$ cat src/rtl/redmule_w_buffer_ctrl.sv
// W-buffer controller: fills ROWS row slots from the streamer, then streams
// element/column/row-rotated read addresses for a configurable number of passes per tile.
module redmule_w_buffer_ctrl #(
  parameter int unsigned ROWS = 4,
  parameter int unsigned COLS = 4,
  parameter int unsigned ELMS = 4
) (
  input  logic                          clk_i,
  input  logic                          rst_ni,
  input  logic                          clear_i,
  input  logic                          start_i,
  input  logic [15:0]                   cfg_tiles_i,
  input  logic [7:0]                    cfg_reps_i,
  output logic                          busy_o,
  output logic                          done_o,
  input  logic                          load_valid_i,
  output logic                          load_ready_o,
  output logic                          write_en_o,
  output logic [$clog2(ROWS)-1:0]       write_addr_o,
  input  logic                          rd_ready_i,
  output logic                          read_en_o,
  output logic [$clog2(ELMS)-1:0]       elms_read_addr_o,
  output logic [$clog2(COLS)-1:0]       cols_read_offs_o,
  output logic [ROWS*$clog2(ROWS)-1:0]  rows_read_addr_o,
  output logic                          rd_valid_o
);

  localparam int unsigned RAW = $clog2(ROWS);
  localparam int unsigned CAW = $clog2(COLS);
  localparam int unsigned EAW = $clog2(ELMS);

  typedef enum logic [1:0] {
    S_IDLE,
    S_FILL,
    S_READ
  } state_e;

  state_e           r_state;
  state_e           w_next_state;

  logic [15:0]      r_tiles;
  logic [7:0]       r_reps;
  logic [15:0]      r_tile_cnt;
  logic [7:0]       r_pass_cnt;
  logic [RAW-1:0]   r_wcnt;
  logic [EAW-1:0]   r_elm;
  logic [CAW-1:0]   r_col;
  logic [RAW-1:0]   r_rot;
  logic             r_rd_valid;
  logic             r_done;

  logic             w_busy;
  logic             w_load_ready;
  logic             w_write_en;
  logic             w_read_en;
  logic             w_start_job;
  logic             w_start_zero;
  logic             w_last_write;
  logic             w_elm_wrap;
  logic             w_col_wrap;
  logic             w_last_pass;
  logic             w_tile_end;
  logic             w_last_tile;
  logic [ROWS*RAW-1:0] w_rows_addr;

  assign w_start_job  = (r_state == S_IDLE) & start_i & (cfg_tiles_i != 16'd0);
  assign w_start_zero = (r_state == S_IDLE) & start_i & (cfg_tiles_i == 16'd0);
  assign w_last_write = (r_wcnt == RAW'(ROWS - 1));
  assign w_elm_wrap   = (r_elm == EAW'(ELMS - 1));
  assign w_col_wrap   = (r_col == CAW'(COLS - 1));
  assign w_last_pass  = (r_pass_cnt == (r_reps - 8'd1));
  assign w_tile_end   = w_read_en & w_elm_wrap & w_col_wrap & w_last_pass;
  assign w_last_tile  = ((r_tile_cnt + 16'd1) == r_tiles);

  // State register
  always_ff @(posedge clk_i or negedge rst_ni) begin
    if (!rst_ni) begin
      r_state <= S_IDLE;
    end else begin
      // NOTE: sequential state uses non-blocking assignments so every flop samples pre-edge values.
      r_state <= w_next_state;
    end
  end

  // Next-state logic; clear_i overrides every other event
  always_comb begin
    // NOTE: defaulting first keeps every path assigned, so no latch is inferred.
    w_next_state = r_state;
    if (clear_i) begin
      w_next_state = S_IDLE;
    end else begin
      unique case (r_state)
        S_IDLE: if (w_start_job) w_next_state = S_FILL;
        S_FILL: if (w_write_en && w_last_write) w_next_state = S_READ;
        S_READ: if (w_tile_end) w_next_state = w_last_tile ? S_IDLE : S_FILL;
        default: w_next_state = S_IDLE;
      endcase
    end
  end

  // Output decode
  always_comb begin
    w_busy       = (r_state != S_IDLE);
    w_load_ready = (r_state == S_FILL);
    w_write_en   = load_valid_i & w_load_ready;
    w_read_en    = (r_state == S_READ) & rd_ready_i;
  end

  // Counters, config and registered strobes
  always_ff @(posedge clk_i or negedge rst_ni) begin
    if (!rst_ni) begin
      r_tiles    <= '0;
      r_reps     <= '0;
      r_tile_cnt <= '0;
      r_pass_cnt <= '0;
      r_wcnt     <= '0;
      r_elm      <= '0;
      r_col      <= '0;
      r_rot      <= '0;
      r_rd_valid <= 1'b0;
      r_done     <= 1'b0;
    end else if (clear_i) begin
      r_tiles    <= '0;
      r_reps     <= '0;
      r_tile_cnt <= '0;
      r_pass_cnt <= '0;
      r_wcnt     <= '0;
      r_elm      <= '0;
      r_col      <= '0;
      r_rot      <= '0;
      r_rd_valid <= 1'b0;
      r_done     <= 1'b0;
    end else begin
      r_rd_valid <= w_read_en;
      r_done     <= w_start_zero | (w_tile_end & w_last_tile);

      if (w_start_job) begin
        r_tiles    <= cfg_tiles_i;
        r_reps     <= (cfg_reps_i == 8'd0) ? 8'd1 : cfg_reps_i;
        r_tile_cnt <= '0;
      end

      if (w_write_en) begin
        r_wcnt <= r_wcnt + RAW'(1);
        if (w_last_write) begin
          r_elm      <= '0;
          r_col      <= '0;
          r_rot      <= '0;
          r_pass_cnt <= '0;
        end
      end

      // Element is innermost, then column, then pass with row rotation
      if (w_read_en) begin
        r_elm <= r_elm + EAW'(1);
        if (w_elm_wrap) begin
          r_col <= r_col + CAW'(1);
          if (w_col_wrap) begin
            if (w_last_pass) begin
              r_pass_cnt <= '0;
              r_rot      <= '0;
              r_tile_cnt <= r_tile_cnt + 16'd1;
            end else begin
              r_pass_cnt <= r_pass_cnt + 8'd1;
              r_rot      <= r_rot + RAW'(1);
            end
          end
        end
      end
    end
  end

  always_comb begin
    w_rows_addr = '0;
    for (int r = 0; r < ROWS; r++) begin
      w_rows_addr[r*RAW +: RAW] = RAW'(r) + r_rot;
    end
  end

  assign busy_o           = w_busy;
  assign done_o           = r_done;
  assign load_ready_o     = w_load_ready;
  assign write_en_o       = w_write_en;
  assign write_addr_o     = r_wcnt;
  assign read_en_o        = w_read_en;
  assign elms_read_addr_o = r_elm;
  assign cols_read_offs_o = r_col;
  assign rows_read_addr_o = w_rows_addr;
  assign rd_valid_o       = r_rd_valid;

endmodule

$ cat config.mk
export PLATFORM = asap7
export DESIGN_NAME = redmule_w_buffer_ctrl
export DESIGN_NICKNAME = d
export VERILOG_FILES = /design/src/rtl/redmule_w_buffer_ctrl.sv
export SDC_FILE = /design/constraint.sdc
export NUM_CORES = 1
export LEC_CHECK = 0
export ABC_AREA = 1
export BUFFER_PORTS_ARGS = -buffer_cell BUFx2_ASAP7_75t_R
export CAP_MARGIN = 10
export CELL_PAD_IN_SITES_DETAIL_PLACEMENT = 1
export CELL_PAD_IN_SITES_GLOBAL_PLACEMENT = 1
export CORE_ASPECT_RATIO = 2
export CORE_MARGIN = 2
export CORE_UTILIZATION = 50
export CORNER = TC
export DETAILED_ROUTE_END_ITERATION = 10
export GPL_ROUTABILITY_DRIVEN = 0
export HOLD_SLACK_MARGIN = 12.0
export PLACE_DENSITY_LB_ADDON = 0.1
export RECOVER_POWER = 25
export SYNTH_ARGS = -nofsm -noshare
export SYNTH_HDL_FRONTEND = slang
export SYNTH_SLANG_ARGS = --single-unit
$ cat constraint.sdc
# times in ps, capacitances in fF
create_clock -name clk_i -period 974 [get_ports clk_i]
set_clock_uncertainty 10 [all_clocks]
set_input_delay 97.4 -clock clk_i [delete_from_list [all_inputs] [get_ports clk_i]]
set_output_delay 97.4 -clock clk_i [all_outputs]
set_load 5 [all_outputs]
==> flow_summary.json, run 1 <==
{
  "viasPerCell": 6.60,
  "insertion_delay_ps": 63,
  "wire_per_inst_microns": 2.20,
  "power_leakage_nw": 57.3,
  "crit_type": "reg2reg",
  "routed_wl_mm": 1.68,
  "die_x_microns": 12.3,
  "drt-pass1-iter-count": 4,
  "ios": 50,
  "cts.htree.levels": 3,
  "num_rows": 61,
  "drtAntennaViolNets": 0,
  "post-route-min-period_ps": 432,
  "grt_pass1_vias": 5142,
  "synth_top_area_cell": "DFFASRHQNx1",
  "slew-limit-headroom_pct": -3.47,
  "hold_viol": 0,
  "hold_path.class": "in2reg",
  "crit_path_max_fanout": 8,
  "cts_setup_buffers": 0,
  "grt_pass1_wl_mm": 2.66,
  "slew_viol_final": 26,
  "synth-warning-count": 1,
  "grt_max_degree": 61,
  "cp-end-kind": "flip-flop",
  "outcome": "finished with violations",
  "yosys-top-cells-area": "DFFASRHQNx1, NAND2x1, NOR2x1, XOR2x2, NAND3x1",
  "io_buffers": 49,
  "drive_gt1_share_pct": 23.1,
  "worst_ep_arrival_time_ps": 466,
  "final_cell_mix": "INVx1, NAND2x1, DFFASRHQNx1, TIEHIx1, BUFx2",
  "cts.sinks": 60,
  "critPathRequiredTime_ps": 1008,
  "diodes": 0,
  "final_common_cell": "INVx1",
  "avgSynthCellArea_sq_um": 0.129,
  "start_util_pct": 51.2,
  "r2r_slack_ps": 542,
  "peakVddDrop_uv": 765,
  "powerDensity_nw_per_um2": 2900,
  "finalSetupTns_ps": 0,
  "maxCapViolCount": 0,
  "worst_slew_pin_slew_ps": 331,
  "dp_slack_ps": 505,
  "cts_buffers": 9,
  "cts_buffer_depth": 2,
  "synth_cell_type_count": 34,
  "synth_top_area_share_pct": 32.7,
  "vias": 5040,
  "syn_area_sq_um": 69.6,
  "drc": 0,
  "root_buffer": "BUFx4",
  "nets": 668,
  "setup_viol": 0,
  "cts.repair.resized": 0,
  "fin_ws_ps": 542,
  "seq_area_frac_synth_pct": 32.7,
  "die_h_microns": 20.7,
  "finalCritPeriodShare_pct": 44.4,
  "area_delta_synth_final_pct": 14.1,
  "worst_setup_path_start_kind": "flip-flop",
  "coreArea_sq_um": 136,
  "dieArea_sq_um": 255,
  "ys_ff_latch": 60,
  "grt_overflow": 0,
  "drtIter0Drc": 112,
  "violations": "max-slew violations",
  "grt_use_total_pct": 8.18,
  "fmax_mhz": 2310,
  "rsz0062_at_grt": "no",
  "syn_inst": 540,
  "hpwl_mm": 1.32,
  "ctsHoldBuffers": 0,
  "clk_pin_slew_worst_paths_ps": 22,
  "cts_tree": "built"
}
-- final cells by class --
class	count	area [sq um]
Sequential cell	60	22.7
Fill cell	1082	56.6
Tie cell	60	2.62
Inverter	75	3.30
Clock buffer	13	1.71
Timing Repair Buffer	52	3.82
Multi-Input combinational cell	380	41.5
Tap cell	122	3.56
Clock inverter	2	0.160
-- path summary, 6_finish.rpt --
check / startpoint / endpoint / depth (start not counted)
worst max-delay path: r_tile_cnt[0] / r_state[0] / 10
worst min-delay path: cfg_tiles_i[15] / r_tiles[15] / 3
worst max register to register: r_tile_cnt[0] / r_state[0] / 10
worst min register to register: r_tile_cnt[10] / r_tile_cnt[10] / 1
max in group asynchronous: rst_ni / r_tiles[6] / 2
min in group asynchronous: rst_ni / r_tile_cnt[8] / 2
-- worst max-delay path, cell delays in order (launching register included) --
cell and delay (ps):
DFFASRHQNx1 97, NOR2x2 54, NAND2x2 43, NOR2x2 31, NAND2x2 30, OA21x2 31, NOR2x2 16, XOR2x2 32
NAND3x1 22, NOR3x1 23, OAI21x1 15
-- sequential cells by signal, indices dropped and copies added (netlist names) --
| signal | cells |
|---|---|
| r_tile_cnt | 16 |
| r_tiles | 16 |
| r_pass_cnt | 8 |
| r_reps | 8 |
| cols_read_offs_o | 2 |
| elms_read_addr_o | 2 |
| r_rot | 2 |
| r_state | 2 |
| write_addr_o | 2 |
| done_o | 1 |
| rd_valid_o | 1 |
-- Yosys cell counts --
cell type,n
INVx1,74
NAND2x1,61
DFFASRHQNx1,60
NOR2x1,47
AO21x1,38
AND3x1,32
OAI21x1,30
AOI21x1,29
XOR2x2,24
NAND3x1,23
BUFx2,19
AND2x2,14
OA21x2,14
OR3x1,14
NOR3x1,11
OA211x2,8
NAND2x2,7
NOR2x2,7
OR4x1,7
BUFx6f,3
AND4x1,2
AO32x1,2
NAND3x2,2
XNOR2x2,2
AND2x4,1
AO22x1,1
AOI211x1,1
AOI22x1,1
BUFx3,1
BUFx4f,1
INVx2,1
OR2x2,1
TIEHIx1,1
XOR2x1,1
-- power breakdown --
| group | switching (W) | internal (W) |
|---|---|---|
| registers | 0.00000933 | 0.0000567 |
| logic | 0.0000630 | 0.0000396 |
| clock network | 0.0000282 | 0.0000337 |
| total | 0.000101 | 0.000130 |
-- cells by family (layout without fill, tap and decap cells) --
kind of cell,after synthesis,in the layout,share of synthesized area (%)
compound gates,124,124,19.0
xor+xnor,27,27,6.24
buf+inv,99,142,7.64
other cells,1,60,0.0628
flops,60,60,32.7
simple gates,229,229,34.4
-- metrics by stage --
step | utilization, % | instances | instance area [sq um] | total power (W) | hold WS, ps
6_report | 58.4 | 764 | 79.4 | 0.000230 | 51.3
5_1_grt | 58.4 | 764 | 79.4 | 0.000238 | 49.0
4_1_cts | 58.4 | 764 | 79.4 | 0.000231 | 49.6
3_5_place_dp | 57.0 | 749 | 77.6 | 0.000170 | 55.4
3_3_place_gp | 57.0 | 749 | 77.6 | 0.000168 | 52.6
2_1_floorplan | - | 599 | 72.2 | 0.000153 | 50.0
-- routing by layer --
| layer | track usage (%) | routed length, microns | up-vias |
|---|---|---|---|
| M7 | 0 | 0 | - |
| M6 | 0 | 0 | 0 |
| M5 | 2.53 | 67 | 2 |
| M4 | 1.70 | 93 | 49 |
| M3 | 20.7 | 1020 | 198 |
| M2 | 13.9 | 496 | 2897 |
| M1 | - | - | 1894 |
No activity file was read; power rests on OpenSTA's default activity.
==> run 2: changes to the inputs <==
--- a/config.mk
+++ b/config.mk
@@ -12,7 +12,7 @@
 export CELL_PAD_IN_SITES_GLOBAL_PLACEMENT = 1
 export CORE_ASPECT_RATIO = 2
 export CORE_MARGIN = 2
-export CORE_UTILIZATION = 50
+export CORE_UTILIZATION = 48
 export CORNER = TC
 export DETAILED_ROUTE_END_ITERATION = 10
 export GPL_ROUTABILITY_DRIVEN = 0
==> constraint.sdc (replaced) <==
# times in ps, capacitances in fF
create_clock -name clk_i -period 440 [get_ports clk_i]
set_clock_uncertainty 10 [all_clocks]
set_input_delay 44 -clock clk_i [delete_from_list [all_inputs] [get_ports clk_i]]
set_output_delay 44 -clock clk_i [all_outputs]
set_load 5 [all_outputs]
==> flow_summary.json, run 2 (synthesized netlist as in run 1, its figures left out) <==
{
  "maxCapViolCount": 0,
  "crit_type": "reg2reg",
  "coreArea_sq_um": 141,
  "cts_tree": "built",
  "drtIter0Drc": 122,
  "num_rows": 62,
  "routed_wl_mm": 1.80,
  "cts.sinks": 60,
  "slew-limit-headroom_pct": 30.8,
  "insertion_delay_ps": 63,
  "vias": 5154,
  "final_cell_mix": "BUFx2, INVx1, NAND2x1",
  "root_buffer": "BUFx4",
  "drive_gt1_share_pct": 26.9,
  "ios": 50,
  "placed_cell_area_sq_um": 78.3,
  "grt_pass1_wl_mm": 2.77,
  "finalInstanceArea_sq_um": 82.1,
  "worst_slew_pin_slew_ps": 222,
  "dieArea_sq_um": 263,
  "diodes": 0,
  "cts.htree.levels": 3,
  "setup_viol": 0,
  "viasPerCell": 6.44,
  "clk_pin_slew_worst_paths_ps": 20,
  "fin_ws_ps": 47.3,
  "grt_max_degree": 46,
  "grt_pass1_vias": 5220,
  "cp-end-kind": "flip-flop",
  "post-route-min-period_ps": 393,
  "nets": 702,
  "fmax_mhz": 2550,
  "peakVddDrop_uv": 1690,
  "finalSetupTns_ps": 0,
  "slew_viol_final": 0,
  "hold_viol": 0,
  "grt_overflow": 0,
  "powerDensity_nw_per_um2": 6260,
  "grt_use_total_pct": 8.55,
  "start_util_pct": 49.4,
  "die_x_microns": 12.5,
  "final_cells": 800,
  "wire_per_inst_microns": 2.24,
  "cts.repair.resized": 0,
  "area_delta_synth_final_pct": 17.8,
  "cts_buffers": 9,
  "hold_path.class": "in2reg",
  "worst_ep_arrival_time_ps": 427,
  "io_buffers": 49,
  "drt-pass1-iter-count": 4,
  "crit_path_max_fanout": 8,
  "outcome": "completed",
  "die_h_microns": 21.0,
  "hpwl_mm": 1.42,
  "final_common_cell": "BUFx2",
  "dp.cells": 759,
  "largestRegisters": "r_tile_cnt (16), r_tiles (16)",
  "rsz0062_at_grt": "no",
  "dp_slack_ps": 44.9,
  "worst_setup_path_start_kind": "flip-flop",
  "cts_buffer_depth": 2,
  "critPathRequiredTime_ps": 474,
  "finalCritPeriodShare_pct": 89.2,
  "drtAntennaViolNets": 0,
  "power_leakage_nw": 60.4,
  "drc": 0
}
run 2: cell count changes in the layout (fill, tap and decap cells not counted):
cell | before | now
BUFx8 | 1 | 2
INVx4 | 1 | 0
BUFx3 | 2 | 11
BUFx2 | 50 | 77
BUFx10 | 3 | 2
INVx3 | 1 | 0
run 2: through the flow:
| step | total power (W) | hold WS (ps) | util, % |
|---|---|---|---|
| after global placement | 0.000376 | 52.9 | 55.6 |
| after floorplan | 0.000338 | 12.8 | - |
| after detailed placement | 0.000379 | 53.7 | 55.6 |
| after global routing | 0.000534 | 13.7 | 58.2 |
| final | 0.000514 | 19.2 | 58.2 |
| after CTS | 0.000516 | 12.3 | 58.1 |
run 2: path summary, 6_finish.rpt:
path | startpoint | end | slack (ps) | cells after the start
max | r_reps[1] | r_tile_cnt[5] | 47 | 11
min | cfg_reps_i[0] | r_reps[0] | 19 | 3
max reg2reg | r_reps[1] | r_tile_cnt[5] | 47 | 11
min reg2reg | r_tile_cnt[10] | r_tile_cnt[10] | 53 | 1
max in group asynchronous | rst_ni | r_tile_cnt[15] | 272 | 3
min in group asynchronous | rst_ni | r_tile_cnt[9] | 24 | 2
run 2: repair_timing:
action | in CTS | in global routing
setup buffers | 0 | 0
hold buffers | 25 | 1
hold endpoints to repair | 38 | 1
setup endpoints to repair | 0 | 0
run 2: report_power, final:
part / leakage (nW) / internal, W / total (W) / switching [W]
clock: 2.30 / 0.0000750 / 0.000134 / 0.0000587
sequential: 8.73 / 0.000126 / 0.000147 / 0.0000219
combinational: 49.4 / 0.0000927 / 0.000233 / 0.000140
run 2: layout make-up:
cell class                 instances  area [sq um]
multi-input combinational        380          41.5
clock buffer                      15          1.82
tap                              124          3.62
sequential                        60          22.7
tie                               60          2.62
inverter                          75          3.30
fill                            1118          59.0
timing repair buffer              86          6.43
run 2: worst max-delay path: stages, from the launching register on:
cell and delay [ps]:
DFFASRHQNx1 79, NAND2x2 27, NOR2x2 21, AND2x4 25, NAND2x1 17, NOR2x1 17, OAI21x1 16, NAND2x1 16
NAND3x1 37, NOR2x1 52, AO21x1 39, AOI21x1 13
run 2: per-layer routing:
| layer | global-route usage (%) | part of all wire [%] | wire, microns | vias up |
|---|---|---|---|---|
| M1 | - | - | - | 1961 |
| M2 | 14.4 | 30 | 537 | 2942 |
| M3 | 21.4 | 60 | 1090 | 196 |
| M4 | 2.04 | 5.4 | 97 | 55 |
| M5 | 2.67 | 4.1 | 74 | 0 |
| M6 | 0 | 0 | 0 | 0 |
| M7 | 0 | 0 | 0 | - |
==> run 3: changes to the inputs <==
--- a/config.mk
+++ b/config.mk
@@ -5,14 +5,14 @@
 export SDC_FILE = /design/constraint.sdc
 export NUM_CORES = 1
 export LEC_CHECK = 0
-export ABC_AREA = 1
+export ABC_AREA = 0
 export BUFFER_PORTS_ARGS = -buffer_cell BUFx2_ASAP7_75t_R
 export CAP_MARGIN = 10
 export CELL_PAD_IN_SITES_DETAIL_PLACEMENT = 1
 export CELL_PAD_IN_SITES_GLOBAL_PLACEMENT = 1
 export CORE_ASPECT_RATIO = 2
 export CORE_MARGIN = 2
-export CORE_UTILIZATION = 48
+export CORE_UTILIZATION = 40
 export CORNER = TC
 export DETAILED_ROUTE_END_ITERATION = 10
 export GPL_ROUTABILITY_DRIVEN = 0
==> flow_summary.json, run 3 <==
{
  "outcome": "completed",
  "pwr-share-clk_pct": 39.2,
  "p_sw_share_pct": 34.2,
  "synth-warning-count": 1,
  "p_int_w": 0.000218,
  "cts_setup_buffers": 0,
  "finalInstanceArea_sq_um": 73.8,
  "powerDensity_nw_per_um2": 4490,
  "async_reset_ff_share_pct": 100,
  "slew-limit-headroom_pct": 47.5,
  "cp-end-kind": "flip-flop",
  "worst_ep_arrival_time_ps": 432,
  "routed_wl_mm": 1.60,
  "avgSynthCellArea_sq_um": 0.136,
  "hold_path.class": "in2reg",
  "num-fill-cells": 1075,
  "hpwl_mm": 1.23,
  "vias": 4759,
  "wire_per_inst_microns": 2.25,
  "grt_max_degree": 45,
  "cts.sinks": 60,
  "worstRegToRegCells": 6,
  "clk_pin_slew_worst_paths_ps": 20,
  "ys_ff_latch": 60,
  "coreArea_sq_um": 151,
  "largestRegisters": "r_tile_cnt (16), r_tiles (16)",
  "final_common_cell": "BUFx2",
  "worst_slew_pin_slew_ps": 168,
  "hold_depth": 2,
  "worst_setup_path_start_kind": "flip-flop",
  "crit_type": "reg2reg",
  "area_delta_synth_final_pct": 18.9,
  "grt_pass1_wl_mm": 2.45,
  "dp.cells": 671,
  "fin_ws_ps": 44.5,
  "ios": 50,
  "cts_tree": "built",
  "peakVddDrop_uv": 1460,
  "min_from": "rd_ready_i",
  "seq_area_frac_synth_pct": 36.6,
  "insertion_delay_ps": 63,
  "dieArea_sq_um": 277,
  "grt_use_total_pct": 7.05,
  "cts.repair.resized": 0,
  "io_buffers": 49,
  "power.switching_w": 0.000113,
  "finalCritPeriodShare_pct": 89.9,
  "synth_top_area_cell": "DFFASRHQNx1",
  "cts_buffer_depth": 2,
  "synth_top_area_share_pct": 36.6,
  "final_cell_mix": "BUFx2, DFFASRHQNx1, TIEHIx1",
  "start_util_pct": 41.1,
  "slew_viol_final": 0,
  "drtAntennaViolNets": 0,
  "grt_overflow": 0,
  "grt_pass1_vias": 4681,
  "dp_slack_ps": 49.0,
  "cts.htree.levels": 3,
  "die_h_microns": 21.6,
  "viasPerCell": 6.68,
  "crit_path_max_fanout": 13,
  "final_cells": 712,
  "maxCapViolCount": 0,
  "synth_commonest_cells": "DFFASRHQNx1, INVx1, NAND2x1, OA211x2, BUFx2",
  "wl_m3_microns": 962,
  "rsz0062_at_grt": "no",
  "die_x_microns": 12.8,
  "drtIter0Drc": 153,
  "synth-main-ff-cell": "DFFASRHQNx1",
  "combPwrFrac_pct": 25.4,
  "m4_length_microns": 66,
  "yosys-top-cells-area": "DFFASRHQNx1, OA211x2, NAND2x1, XNOR2x2, INVx1",
  "syn_inst": 458,
  "placed_cell_area_sq_um": 70.2,
  "post-route-min-period_ps": 395,
  "pwr-share-seq_pct": 35.4,
  "root_buffer": "BUFx4",
  "rr_startpoint": "r_tile_cnt[3]",
  "drt-pass1-iter-count": 3,
  "fmax_mhz": 2530,
  "drc": 0,
  "cts_buffers": 9,
  "critPathRequiredTime_ps": 476,
  "diodes": 0,
  "synth.most_common_cell": "DFFASRHQNx1",
  "r2r_slack_ps": 45,
  "syn_area_sq_um": 62.1,
  "r2r-end": "done_o",
  "nets": 609,
  "wl_m2_microns": 505,
  "drive_gt1_share_pct": 37.2,
  "worstHoldEndpoint": "rd_valid_o",
  "ctsHoldBuffers": 24,
  "synth_cell_type_count": 35,
  "hold_viol": 0,
  "num_rows": 64,
  "setup_viol": 0,
  "finalSetupTns_ps": 0,
  "power_leakage_nw": 53.5
}
## run 3: cell types whose count changed after synthesis, sizes merged, moves of 12 or more
cell   change
NOR2      -36
OA211     +33
INV       -28
NAND2     -27
NAND3     -23
XNOR2     +22
AOI21     -20
OAI21     -20
AO21      -16
XOR2      -15
AND3      -12
## run 3: logic make-up (layout without fill, tap and decap cells)
kind of cell,after synthesis,after routing,share of synthesized area (%)
AND/OR/NAND/NOR,167,167,25.2
AO/OA/AOI/OAI,116,116,21.7
other,1,60,0.0704
buffers and inverters,80,147,7.54
flip-flops,60,60,36.6
XOR/XNOR,34,34,8.83
## run 3: through the flow
stage	total power, W	util [%]	hold slack [ps]
global route	0.000343	48.8	13.9
finish	0.000332	48.8	18.4
detailed placement	0.000201	46.5	68.2
CTS	0.000334	48.8	12.6
floorplan	0.000183	-	12.8
global placement	0.000200	46.5	67.4
## run 3: worst max path at each step
stage | from | to | cells after the start
final | r_tile_cnt[3] | done_o | 6
after CTS | r_tile_cnt[3] | done_o | 6
after detailed placement | r_tile_cnt[3] | done_o | 6
after global routing | r_tile_cnt[3] | done_o | 6
after floorplan | r_tile_cnt[2] | done_o | 8
after global placement | r_tile_cnt[3] | done_o | 6
## run 3: area by class of cell
cell class | instances | area, sq um | share of cell area [%]
Clock buffer | 16 | 1.79 | 2.43
Inverter | 47 | 2.06 | 2.78
Multi-Input combinational cell | 317 | 34.6 | 46.9
Sequential cell | 60 | 22.7 | 30.8
Tap cell | 128 | 3.73 | 5.06
Tie cell | 60 | 2.62 | 3.55
Timing Repair Buffer | 84 | 6.25 | 8.47
## run 3: worst max-delay path, stage by stage (launching register included)
cell         delay (ps)
DFFASRHQNx1          77
OR5x1                92
OR5x1                72
XNOR2x2              35
AND4x1               28
AND4x1               39
AO31x2               23
## run 3: power groups by stage
stage | Sequential [W] | Clock [W] | Combinational (W)
final | 0.000117 | 0.000130 | 0.0000844
after global routing | 0.000118 | 0.000137 | 0.0000882
after CTS | 0.000118 | 0.000132 | 0.0000843
after detailed placement | 0.000121 | 0 | 0.0000804
after global placement | 0.000121 | 0 | 0.0000796
after floorplan | 0.000118 | 0 | 0.0000653
## run 3: layer usage
layer  global-route usage, %  share of wire (%)
M6                         0                  0
M7                         0                  0
M2                      11.6                 31
M3                      17.6                 60
M5                      2.88                4.3
M4                      1.49                4.1
